==> src/rtl/interval_timer.sv <==
`timescale 1ns/1ps
// Multi-channel programmable interval timer sharing one tick prescaler.
// Each channel counts prescaled ticks up to its period and emits a one-cycle done pulse.
module interval_timer #(
  parameter int WORD_LENGTH = 16,
  parameter int CHANNELS    = 4,
  parameter int PRESCALE    = 100,
  localparam int CH_W       = (CHANNELS > 1) ? $clog2(CHANNELS) : 1
) (
  input  logic                   clock_i,
  input  logic                   reset_i,
  input  logic [CHANNELS-1:0]    enable_i,
  input  logic [CHANNELS-1:0]    periodic_i,
  input  logic                   load_i,
  input  logic [CH_W-1:0]        load_channel_i,
  input  logic [WORD_LENGTH-1:0] period_i,
  output logic [CHANNELS-1:0]    done_o,
  output logic [CHANNELS-1:0]    busy_o
);

  localparam int PS_W = (PRESCALE > 1) ? $clog2(PRESCALE) : 1;
  localparam logic [PS_W-1:0] PS_LAST = PS_W'(PRESCALE - 1);

  typedef enum logic [1:0] {IDLE, RUN, EXPIRED} state_t;

  logic [PS_W-1:0]        prescaler;
  logic                   tick;
  state_t                 state      [CHANNELS];
  state_t                 state_next [CHANNELS];
  logic [WORD_LENGTH-1:0] count      [CHANNELS];
  logic [WORD_LENGTH-1:0] count_next [CHANNELS];
  logic [WORD_LENGTH-1:0] period     [CHANNELS];
  logic [CHANNELS-1:0]    terminal;
  logic [CHANNELS-1:0]    done_next;
  logic [CHANNELS-1:0]    busy_next;

  // With PRESCALE=1 the counter is stuck at 0 == PS_LAST, so tick is constant high.
  assign tick = (prescaler == PS_LAST);

  always_ff @(posedge clock_i or posedge reset_i) begin
    if (reset_i) begin
      prescaler <= '0;
    end else if (tick) begin
      prescaler <= '0;
    end else begin
      prescaler <= prescaler + PS_W'(1);
    end
  end

  always_ff @(posedge clock_i or posedge reset_i) begin
    if (reset_i) begin
      for (int c = 0; c < CHANNELS; c++) period[c] <= '0;
    end else if (load_i) begin
      for (int c = 0; c < CHANNELS; c++) begin
        if (32'(load_channel_i) == c) period[c] <= period_i;
      end
    end
  end

  // count+1 >= period in one extra bit: same as count >= period-1 but without
  // wrapping, so a zero period loaded mid-run simply fires on every tick.
  always_comb begin
    for (int c = 0; c < CHANNELS; c++) begin
      terminal[c] = ({1'b0, count[c]} + (WORD_LENGTH + 1)'(1)) >= {1'b0, period[c]};
    end
  end

  always_comb begin
    for (int c = 0; c < CHANNELS; c++) begin
      state_next[c] = state[c];
      count_next[c] = count[c];
      done_next[c]  = 1'b0;
      busy_next[c]  = 1'b0;
      if (!enable_i[c]) begin
        state_next[c] = IDLE;
        count_next[c] = '0;
      end else begin
        case (state[c])
          IDLE: begin
            count_next[c] = '0;
            if (period[c] != '0) state_next[c] = RUN;
          end
          RUN: begin
            if (tick) begin
              if (terminal[c]) begin
                count_next[c] = '0;
                done_next[c]  = 1'b1;
                state_next[c] = periodic_i[c] ? RUN : EXPIRED;
              end else begin
                count_next[c] = count[c] + WORD_LENGTH'(1);
              end
            end
          end
          EXPIRED: begin
            count_next[c] = '0;
          end
          default: begin
            state_next[c] = IDLE;
            count_next[c] = '0;
          end
        endcase
      end
      busy_next[c] = (state_next[c] == RUN);
    end
  end

  always_ff @(posedge clock_i or posedge reset_i) begin
    if (reset_i) begin
      for (int c = 0; c < CHANNELS; c++) begin
        state[c] <= IDLE;
        count[c] <= '0;
      end
      done_o <= '0;
      busy_o <= '0;
    end else begin
      for (int c = 0; c < CHANNELS; c++) begin
        state[c] <= state_next[c];
        count[c] <= count_next[c];
      end
      done_o <= done_next;
      busy_o <= busy_next;
    end
  end

endmodule

==> config.mk <==
export PLATFORM = ihp-sg13g2
export DESIGN_NAME = interval_timer
export DESIGN_NICKNAME = d
export VERILOG_FILES = /design/src/rtl/interval_timer.sv
export SDC_FILE = /design/constraint.sdc
export NUM_CORES = 1
export LEC_CHECK = 0
export ABC_AREA = 1
export BUFFER_PORTS_ARGS = -buffer_cell sg13g2_buf_2
export CAP_MARGIN = 40
export CORE_MARGIN = 22
export CORE_UTILIZATION = 50
export DETAILED_ROUTE_END_ITERATION = 10
export HOLD_SLACK_MARGIN = 0.15
export PLACE_DENSITY = 0.71
export SYNTH_ARGS = -nofsm -noshare
export SYNTH_HDL_FRONTEND = slang
export SYNTH_SLANG_ARGS = --single-unit
export TNS_END_PERCENT = 1
==> constraint.sdc <==
create_clock -name clock_i -period 6.2 [get_ports clock_i]
set_input_delay 1.24 -clock clock_i [delete_from_list [all_inputs] [get_ports clock_i]]
set_output_delay 1.24 -clock clock_i [all_outputs]
set_load 0.005 [all_outputs]
## Word-level counts from Yosys, hierarchy flattened

Cells that the tools add are included.

| storage, ports and cells | value |
|---|---|
| flip-flop bits (word level) | 151 |
| bits of input ports | 29 |
| logic and storage cells | 118 |

| operators by class | value |
|---|---|
| add/subtract/negate cells | 9 |
| magnitude comparators | 4 |
| eq/ne operators | 20 |
| multiplexer cells | 57 |
| reductions and logical operators | 13 |

Operator list:

| kind | count |
|---|---|
| $mux W16 | 16 |
| $add A16 B1 Y17 const B | 4 |
| $ge A17 B16 Y1 | 4 |
| $add A16 B1 Y16 const B | 4 |
| $reduce_bool A16 Y1 | 4 |
| $mux W2 | 20 |
| $pmux W2 S3 | 4 |
| $eq A2 B1 Y1 const B | 9 |
| $mux W1 | 16 |
| $eq A2 B2 Y1 const B | 6 |
| $ne A3 B3 Y1 const B | 4 |
| $logic_not A2 Y1 | 5 |
| $reduce_and A2 Y1 | 4 |
| $add A7 B1 Y7 const B | 1 |
| $eq A7 B7 Y1 const B | 1 |
| $mux W7 | 1 |

## Logic depth before layout (Yosys ltp)

Gate-level depths: netlist of run 1.

| depth | value |
|---|---|
| depth after elaboration | 7 |
| depth in mapped cells | 28 |
| mapped depth without buffers | 25 |

## Worst setup path after synthesis of run 1

Ideal clock, no wire load.

| timing path | value |
|---|---|
| path kind | input to register |
| start | in enable_i[2] |
| end | reg count[16] in the netlist's numbering |
| library setup time | 0.117 ns |
| arrival time | 1.990 ns |
| data required time | 6.083 ns |
| slack | 4.093 ns |
| stages on the path | 8 |
| cells stage by stage | inv_1 -> nor3_1 -> nand2_1 -> buf_1 -> inv_1 -> buf_1 -> nand2_1 -> nand2_1 |

| on the way | value |
|---|---|
| word-level cells in the longest chain between the ends | 1 |
| elaborated cells between the ends (all ways) | 2 |
| classes of those cells | 1 x eq/ne; 1 x mux |

Ends and longest elaborated chain:

| item | RTL line | source |
|---|---|---|
| start, declared | 12 | `input logic [CHANNELS-1:0] enable_i,` |
| $ne A3 B3 Y1 (no line) or $mux W16 (tied branches) | n/a |  |
| end signal, assigned by index | 118 | `count[c] <= count_next[c];` |
| end, declared | 30 | `logic [WORD_LENGTH-1:0] count [CHANNELS];` |

Parallel ways exist; a longest one is shown, timed or not.
A chain may end at the register's enable or synchronous reset.

## Worst setup path in the final report of run 1

| timing path | value |
|---|---|
| start | reg count[16] in the netlist's numbering |
| end | reg count[24] in the netlist's numbering |

| on the way | value |
|---|---|
| word-level cells in the longest chain between the ends | 6 |
| elaborated cells between the ends (all ways) | 7 |
| classes of those cells | 2 x add/sub; 1 x order compare; 4 x mux |

Ends and longest elaborated chain:

| item | RTL line | source |
|---|---|---|
| $add A16 B1 Y17 | 64 | `terminal[c] = ({1'b0, count[c]} + (WORD_LENGTH + 1)'(1)) >= {1'b0, period[c]};` |
| $ge A17 B16 Y1 | 64 |  |
| $mux W16 * | 85 | `if (terminal[c]) begin` |
| $mux W16 * | 84 | `if (tick) begin` |
| $mux W16 * | 78 | `case (state[c])` |
| $mux W16 * | 74 | `if (!enable_i[c]) begin` |

Every way passes the cells marked *; elsewhere a longest branch is shown, timed or not. The select of a mux whose other input is x is not followed.

==> flow_metrics.tcl, run 1 <==
set metrics [dict create \
    status "finished with violations" \
    violations "fanout limit" \
    hpwl_mm 18.8 \
    cts_resized 0 \
    relSlewSlack 0.837 \
    synth_compound_area_frac 0.0864 \
    pwr-share-clk 0.416 \
    synth.area.mux_share 0 \
    cts.sinks 147 \
    min_path_type "flip-flop to flip-flop" \
    seq_power_share 0.529 \
    max_freq_mhz 385 \
    r2r-end "count[24]" \
    wirelength_mm 25.2 \
    fp.dieW_um 216 \
    hold_viol 0 \
    power.net_switching_uw 479 \
    detail-route-antenna-nets 0 \
    synth_top_area_share 0.490 \
    wl_per_cell_um 22.1 \
    synth_comb_area_leader "simple AND/OR/NAND/NOR gates" \
    layout_commonest_cell "nand2_1" \
    endpoint "count[24]" \
    chipHeight_um 216 \
    grt_pass1_vias 6651 \
    dr.pass1.iters 4 \
    grt_pass1_wl_mm 40.9 \
    cts_tree "done" \
    fin_skew_ns 0.00851 \
    clockBufferDepth 3 \
    r2r_start "count[16]" \
    power_per_cell_area_mw_per_mm2 162 \
    antenna_found_initial 0 \
    grt_start_max_net_pins 17 \
    drv_fanout 1 \
    grtUsageTotal 0.0758 \
    switching_share 0.179 \
    tap-cell-count 0 \
    end_kind "flip-flop" \
    ys_seq_elements 147 \
    viasPerCell 5.75 \
    yosys_warnings 1 \
    clkLatencyLatePin_ns 0.37 \
    synth_cells 1020 \
    path_clk_slew_ns 0.03 \
    vias 6549 \
    drv_slew 0 \
    cp.depth 21 \
    power_frac_comb 0.054 \
    io_buffer_count 36 \
    syn_avg_cell_area_um2 14.4 \
    drive_above_1_share 0.111 \
    ir_drop_mv 1.81 \
    p_int_mw 2.19 \
    synthToLayoutAreaGrowth_pct 12.4 \
    arrival_ns 2.84 \
    ys_seq_area_frac 0.490 \
    num_antenna_cells 0 \
    cts_root_buffer "buf_8" \
    yosys.cell_types.count 30 \
    finalSetupViolCount 0 \
    finalSetupTns_ns 0 \
    post-route-util 0.567 \
    crit_slowest_cell "dfrbpq_1" \
    seqCellArea_mm2 0.00720 \
    synth_area_mm2 0.0147 \
    ctsHoldBuffers 0 \
    rows 45 \
    cpMostUsedCell "nand2_2" \
    htreeDepth 5 \
    period_share 0.419 \
    max_stage_delay_ns 0.25 \
    rsz0062_at_grt "false" \
    fillers 1569 \
    core_area_mm2 0.0291 \
    gp_congestion 0.486 \
    critPathTopFamily "simple AND/OR/NAND/NOR gates" \
    synthXorXnorAreaFrac 0.0484 \
    startpoint_type "flip-flop" \
    final_cell_mix "296 x nand2_1, 147 x dfrbpq_1, 144 x inv_1" \
    finalNetCount 1157 \
    crit_fanout 8 \
    startpoint "count[16]" \
    drv_cap 0 \
    drt_iter0_drc 320 \
    crit_required_ns 6.45 \
    multi_input_comb_area_mm2 0.00626 \
    synth_area_leader_cell "dfrbpq_1" \
    cp_num_buf_inv 4 \
    pin_count 37 \
    tightest_slew_ns 0.410 \
    crit_chain "nand2_2 > nor2b_2 > nand3_1 > inv_2 > nand4_1 > inv_2 > nand3_1 > nand2b_2 > nand2b_2 > nor2_2 > nand2_2 > xnor2_1 > a22oi_1 > nand2_1 > nand2_2 > nand2_2 > nor2b_2 > buf_1 > buf_1 > nand3_1 > nand2_1" \
    synth_simple_gate_area_frac 0.291 \
    ff2ff_setup_slack_ns 3.60 \
    worstSetupPathType "flip-flop to flip-flop" \
    grt-ovfl-total 0 \
    syn-num-nets 1049 \
    finalCriticalPeriod_ns 2.60 \
    drc 0 \
    die_area_mm2 0.0464 \
    synthTopCellsByArea "dfrbpq_1 49%, nand2_1 15%, o21ai_1 4.9%" \
    start_util 0.505 \
    worst_r2r_path_depth 21 \
    cts_buffers 49 \
    cts_setup_buffers 0 \
    p_leak_nw 889 \
]
-- layer usage --
metal | track usage | wire (µm) | up-vias
Metal5 | 0 | 0 | -
Metal4 | 0.000973 | 529 | 0
Metal2 | 0.191 | 13800 | 2849
Metal1 | - | - | 3598
Metal3 | 0.119 | 10900 | 102
-- how the worst min path moves through the flow --
stage | start | to | depth (start not counted)
3_3_place_gp | prescaler[0] | prescaler[0] | 1
5_1_grt | prescaler[0] | prescaler[0] | 1
2_1_floorplan | prescaler[0] | prescaler[0] | 1
4_1_cts | prescaler[0] | prescaler[0] | 1
3_5_place_dp | prescaler[0] | prescaler[0] | 1
6_report | prescaler[0] | prescaler[0] | 1
-- Yosys cell counts, drive strengths merged --
| cell type | number |
|---|---|
| nand4 | 7 |
| nand2b | 27 |
| and3 | 2 |
| inv | 135 |
| nor3 | 14 |
| nor2 | 33 |
| a21oi | 21 |
| o21ai | 79 |
| nor4 | 13 |
| a22oi | 33 |
| xnor2 | 27 |
| and2 | 1 |
| dfrbpq | 147 |
| nand3b | 5 |
| nand3 | 78 |
| buf | 38 |
| nor2b | 27 |
| nand2 | 311 |
| xor2 | 22 |
-- state kept, by name, indices dropped and copies added (netlist names) --
register,count
period,64
done_o,4
busy_o,1
prescaler,7
state,7
count,64
-- power by group through the flow --
stage          clock, mW  combinational, mW  sequential (mW)
2_1_floorplan          0              0.118             1.41
6_report            1.11              0.145             1.41
3_3_place_gp           0              0.139             1.42
3_5_place_dp           0              0.144             1.42
5_1_grt             1.16              0.166             1.42
4_1_cts             1.12              0.145             1.41
-- stage by stage --
step / worst slack [ns] / total power, mW / instance area [µm²] / hold slack, ns / std cells
2_1_floorplan: 2.25 / 1.53 / 14700 / 0.246 / 1020
3_3_place_gp: 3.51 / 1.56 / 15000 / 0.257 / 1077
3_5_place_dp: 3.46 / 1.57 / 15000 / 0.261 / 1077
4_1_cts: 3.62 / 2.68 / 16500 / 0.270 / 1139
5_1_grt: 3.28 / 2.75 / 16500 / 0.284 / 1139
6_report: 3.60 / 2.67 / 16500 / 0.268 / 1139
-- layout make-up --
type | count | share of cell area
clock buffers | 49 | 0.0910
clock inverters | 13 | 0.00428
inverters | 135 | 0.0449
multi-input cells | 700 | 0.379
flip-flops and latches | 147 | 0.436
repair buffers | 95 | 0.0456
-- cells by family after synthesis --
family / after synthesis
compound gates: 133
xor+xnor: 49
buf+inv: 173
flops: 147
simple gates: 518
No activity file was read; power rests on OpenSTA's default activity.
==> run 2, diff against run 1 <==
==> constraint.sdc (replaced) <==
create_clock -name clock_i -period 2.65 [get_ports clock_i]
set_input_delay 0.53 -clock clock_i [delete_from_list [all_inputs] [get_ports clock_i]]
set_output_delay 0.53 -clock clock_i [all_outputs]
set_load 0.005 [all_outputs]
==> run 2 against run 1 <==
The flow still finishes with violations (fanout limit). Final cell count increased by 0.53%. Clock power increased by 130%. Power increased by 130%. Sequential share of layout area decreased by 0.18 points. Fmax increased by 9.3%. Sequential cell count unchanged. Hold slack improved by 0.0039 ns. Via count increased by 2.3%. Critical path type unchanged. Largest power group unchanged.
==> flow_metrics.tcl, run 2 (same netlist as run 1, synthesis figures left out) <==
set metrics [dict create \
    seqCellArea_mm2 0.00720 \
    end_kind "flip-flop" \
    startpoint_type "flip-flop" \
    r2r-end "count[42]" \
    grt_pass1_wl_mm 40.5 \
    top_regs "count (64), period (64)" \
    violations "fanout limit" \
    finalNetCount 1163 \
    dr.pass1.iters 4 \
    synthToLayoutAreaGrowth_pct 12.9 \
    viasPerCell 5.85 \
    clockBufferDepth 3 \
    place_area_mm2 0.0150 \
    drc 0 \
    drv_slew 0 \
    tightest_slew_ns 0.399 \
    cts_root_buffer "buf_8" \
    fin_skew_ns 0.00808 \
    grt_start_max_net_pins 17 \
    arrival_ns 2.63 \
    pin_count 37 \
    chipHeight_um 216 \
    worst_slack_ns 0.274 \
    cts.sinks 147 \
    wirelength_mm 25.4 \
    cts_buffers 49 \
    gp_congestion 0.480 \
    start_util 0.505 \
    ff2ff_setup_slack_ns 0.27 \
    status "finished with violations" \
    rsz0062_at_grt "false" \
    tap-cell-count 0 \
    cp.depth 21 \
    clkLatencyLatePin_ns 0.37 \
    hpwl_mm 19.1 \
    crit_slowest_cell "dfrbpq_1" \
    worst_r2r_path_depth 21 \
    hold_viol 0 \
    finalCriticalPeriod_ns 2.38 \
    hold_path_depth 1 \
    wl_metal4_um 733 \
    path_clk_slew_ns 0.02 \
    drive_above_1_share 0.115 \
    layout_commonest_cell "nand2_1" \
    multi_input_comb_area_mm2 0.00626 \
    wl_per_cell_um 22.2 \
    grt_pass1_vias 6531 \
    worstSetupPathType "flip-flop to flip-flop" \
    critPathTopFamily "simple AND/OR/NAND/NOR gates" \
    min_path_type "flip-flop to flip-flop" \
    num_antenna_cells 0 \
    crit_chain "nand3_1 > nor2_1 > nand2_1 > inv_2 > nand3_1 > nor2b_2 > nand2_1 > nor2b_2 > nand2_2 > nor2b_2 > nand2_2 > nor2b_2 > xor2_1 > a22oi_1 > nand2_1 > a21oi_2 > nand2_1 > nor2_2 > buf_1 > nand2_1 > nand2_1" \
    core_area_mm2 0.0291 \
    drv_fanout 1 \
    r2r_start "count[32]" \
    rows 45 \
    final_cell_mix "296 x nand2_1, 147 x dfrbpq_1, 143 x inv_1" \
    drt_iter0_drc 292 \
    min_to "prescaler[0]" \
    crit_required_ns 2.90 \
    finalSetupTns_ns 0 \
    placedCellCount 1082 \
    detail-route-antenna-nets 0 \
    antenna_found_initial 0 \
    vias 6700 \
    die_area_mm2 0.0464 \
    period_share 0.897 \
    metal3WireLength_mm 10.8 \
    worstHoldStart "prescaler[0]" \
    io_buffer_count 36 \
    max_freq_mhz 421 \
    wl_metal2_mm 13.9 \
    fin_cells 1145 \
    fp.dieW_um 216 \
    stdcell_area_mm2 0.0166 \
    power_per_cell_area_mw_per_mm2 376 \
    max_stage_delay_ns 0.22 \
    cts_tree "done" \
    finalSetupViolCount 0 \
    dp_slack_ns 0.227 \
    cp_num_buf_inv 2 \
    grtUsageTotal 0.0753 \
    drv_cap 0 \
    grt-ovfl-total 0 \
    cpMostUsedCell "nand2_1" \
    ir_drop_mv 25.4 \
    htreeDepth 5 \
    p_leak_nw 882 \
    relSlewSlack 0.841 \
    crit_fanout 8 \
    fillers 1597 \
    ctsHoldBuffers 0 \
]
run 2: layout make-up:
class	instances	area share
clock inverter	13	0.00426
clock buffer	49	0.0906
timing repair buffer	101	0.0495
inverter	135	0.0448
multi-input combinational	700	0.377
sequential	147	0.434
run 2: worst reg2reg max path: stages (launching register included):
cell	delay, ns
dfrbpq_1	0.22
nand3_1	0.16
nor2_1	0.11
nand2_1	0.08
inv_2	0.06
nand3_1	0.12
nor2b_2	0.09
nand2_1	0.10
nor2b_2	0.09
nand2_2	0.07
nor2b_2	0.08
nand2_2	0.07
nor2b_2	0.08
xor2_1	0.11
a22oi_1	0.09
nand2_1	0.08
a21oi_2	0.11
nand2_1	0.09
nor2_2	0.14
buf_1	0.20
nand2_1	0.09
nand2_1	0.04
run 2: power breakdown:
part,total (mW),switching [mW],internal [mW]
sequential,3.31,0.111,3.19
combinational,0.345,0.209,0.136
clock,2.60,0.793,1.80
run 2: layer usage:
layer   vias up  share of wire  global-route usage
Metal2     2957           0.55               0.192
Metal4        0          0.029            0.000195
Metal1     3616              -                   -
Metal5        -              0                   0
Metal3      127           0.42               0.117
run 2: metrics by stage:
stage	util	total power [mW]	hold slack, ns
6_report	0.570	6.25	0.272
5_1_grt	0.570	6.44	0.287
4_1_cts	0.569	6.27	0.273
3_5_place_dp	0.515	3.67	0.267
3_3_place_gp	0.515	3.66	0.255
2_1_floorplan	-	3.56	0.246
run 2: worst max-delay path by stage:
stage	from	to	slack (ns)
4_1_cts	count[16]	count[25]	0.22
3_5_place_dp	count[16]	count[25]	0.23
3_3_place_gp	count[16]	count[25]	0.25
2_1_floorplan	count[16]	count[24]	0.59
6_report	count[32]	count[42]	0.27
5_1_grt	count[33]	count[42]	0.004
run 2: repair_timing:
item / in CTS / in global routing
gates resized for setup: 0 / 1
endpoints found under the setup margin: 0 / 9
setup buffers: 0 / 1
==> run 3, diff against run 2 <==
==> constraint.sdc (replaced) <==
create_clock -name clock_i -period 2.7 [get_ports clock_i]
set_input_delay 0.54 -clock clock_i [delete_from_list [all_inputs] [get_ports clock_i]]
set_output_delay 0.54 -clock clock_i [all_outputs]
set_load 0.005 [all_outputs]
==> run 3 against run 2 <==
Fmax is 1.9% lower. Combinational power is 1% lower. The run still ends with fanout limit unresolved. Largest power group unchanged. Die area stayed put. Sequential share of layout area is 0.10 points higher. Critical path type unchanged.
==> flow_metrics.tcl, run 3 (same netlist as run 1, synthesis figures left out) <==
set metrics [dict create \
    use_metal4 0 \
    critPathTopFamily "simple AND/OR/NAND/NOR gates" \
    drt_iter0_drc 266 \
    synthToLayoutAreaGrowth_pct 12.6 \
    relSlewSlack 0.831 \
    grtUsagemetal2 0.198 \
    wl_per_cell_um 22.7 \
    pin_count 37 \
    finalSetupViolCount 0 \
    max_freq_mhz 413 \
    tightest_slew_ns 0.424 \
    vias 6742 \
    grt_use_metal3 0.120 \
    cts_tree "done" \
    hold_viol 0 \
    grt_pass1_wl_mm 41.7 \
    final_cell_mix "296 x nand2_1, 147 x dfrbpq_1, 143 x inv_1" \
    start_util 0.505 \
    drive_above_1_share 0.118 \
    rows 45 \
    seq_power_share 0.529 \
    crit_slowest_cell "dfrbpq_1" \
    rsz0062_at_grt "false" \
    grtUsageTotal 0.0773 \
    p_int_mw 5.04 \
    min_path_type "flip-flop to flip-flop" \
    gp_congestion 0.484 \
    power_per_cell_area_mw_per_mm2 370 \
    drv_cap 0 \
    drv_fanout 1 \
    worst_r2r_path_depth 20 \
    cpMostUsedCell "nand2_1" \
    power_frac_comb 0.055 \
    chipHeight_um 216 \
    worstHoldStart "prescaler[0]" \
    cts_setup_buffers 0 \
    startpoint_type "flip-flop" \
    drc 0 \
    ff2ff_setup_slack_ns 0.28 \
    cts.sinks 147 \
    startpoint "count[0]" \
    dr.pass1.iters 4 \
    wl_metal4_um 709 \
    clockBufferDepth 3 \
    metal3WireLength_mm 11.0 \
    crit_chain "nand3_1 > nor2_2 > nand3_1 > nor2b_2 > nand2_1 > nor2b_2 > nand2_2 > nor2b_2 > nand2_2 > nor2b_1 > nand2_1 > xnor2_1 > a22oi_1 > nand2_1 > nand2_1 > nand2_1 > nor2b_2 > buf_2 > nand3_1 > nand2_1" \
    top_regs "count (64), period (64)" \
    cts_root_buffer "buf_8" \
    crit_required_ns 2.95 \
    grt-ovfl-total 0 \
    hpwl_mm 19.3 \
    grt_start_max_net_pins 17 \
    min_to "prescaler[0]" \
    end_kind "flip-flop" \
    clkLatencyLatePin_ns 0.37 \
    worst_slack_ns 0.277 \
    p_leak_nw 886 \
    period_share 0.897 \
    die_area_mm2 0.0464 \
    ir_drop_mv 29.3 \
    ctsHoldBuffers 0 \
    drv_slew 0 \
    crit_fanout 8 \
    grt_pass1_vias 6732 \
    finalNetCount 1159 \
    r2r_start "count[0]" \
    dp_slack_ns 0.282 \
    finalSetupTns_ns 0 \
    status "finished with violations" \
    fin_skew_ns 0.00666 \
    detail-route-antenna-nets 0 \
    switching_share 0.178 \
    pwr-share-clk 0.415 \
    num_antenna_cells 0 \
    cp_num_buf_inv 1 \
    busiest_layer "Metal2" \
    violations "fanout limit" \
    worstSetupPathType "flip-flop to flip-flop" \
    io_buffer_count 36 \
    antenna_found_initial 0 \
    core_area_mm2 0.0291 \
    wl_metal2_mm 14.2 \
    layout_commonest_cell "nand2_1" \
    path_clk_slew_ns 0.02 \
    wirelength_mm 25.9 \
    r2r-end "count[11]" \
    power.net_switching_mw 1.09 \
    finalCriticalPeriod_ns 2.42 \
    hold_path_depth 1 \
    post-route-util 0.568 \
    fp.dieW_um 216 \
    finalPower_mw 6.13 \
    max_stage_delay_ns 0.24 \
    cts_buffers 49 \
    arrival_ns 2.67 \
    viasPerCell 5.91 \
    htreeDepth 5 \
    tap-cell-count 0 \
]
==> run 3: cell count changes in the layout (fill, tap and decap cells not counted) <==
cell / change
buf_1: -7
buf_2: +4
buf_8: -1
==> run 3: cell type report <==
type / count / area, µm²
fillers: 1569 / 12600
flip-flops and latches: 147 / 7200
multi-input cells: 700 / 6260
clock buffers: 49 / 1500
repair buffers: 97 / 784
inverters: 135 / 744
clock inverters: 13 / 70.8
==> run 3: through the flow <==
stage	instance area [µm²]	cells	hold slack, ns
after floorplan	14700	1020	0.246
after global placement	15000	1079	0.255
after detailed placement	15000	1079	0.260
after CTS	16600	1141	0.267
after global routing	16600	1141	0.284
final	16600	1141	0.262
==> run 3: worst max path at each step <==
stage                      to  slack, ns  cells past startpoint
floorplan           count[24]       0.64                     22
global placement    count[44]       0.32                     21
detailed placement  count[41]       0.28                     21
CTS                 count[30]       0.26                     20
global route        count[18]       0.02                     20
finish              count[11]       0.28                     20
==> run 3: what timing repair did <==
item	CTS	global route
gates resized for setup	0	2
endpoints found under the hold margin	0	0
setup endpoints to repair	0	5
==> run 3: power by group through the flow <==
stage                     combinational, mW  sequential (mW)  clock (mW)
final                                 0.340             3.25        2.55
after floorplan                       0.271             3.23           0
after CTS                             0.338             3.25        2.56
after global placement                0.323             3.27           0
after global routing                  0.388             3.26        2.67
after detailed placement              0.335             3.27           0
==> run 3: per-layer routing <==
layer,vias up,share of wire
Metal5,-,0
Metal3,125,0.43
Metal2,3008,0.55
Metal1,3609,-
Metal4,0,0.027
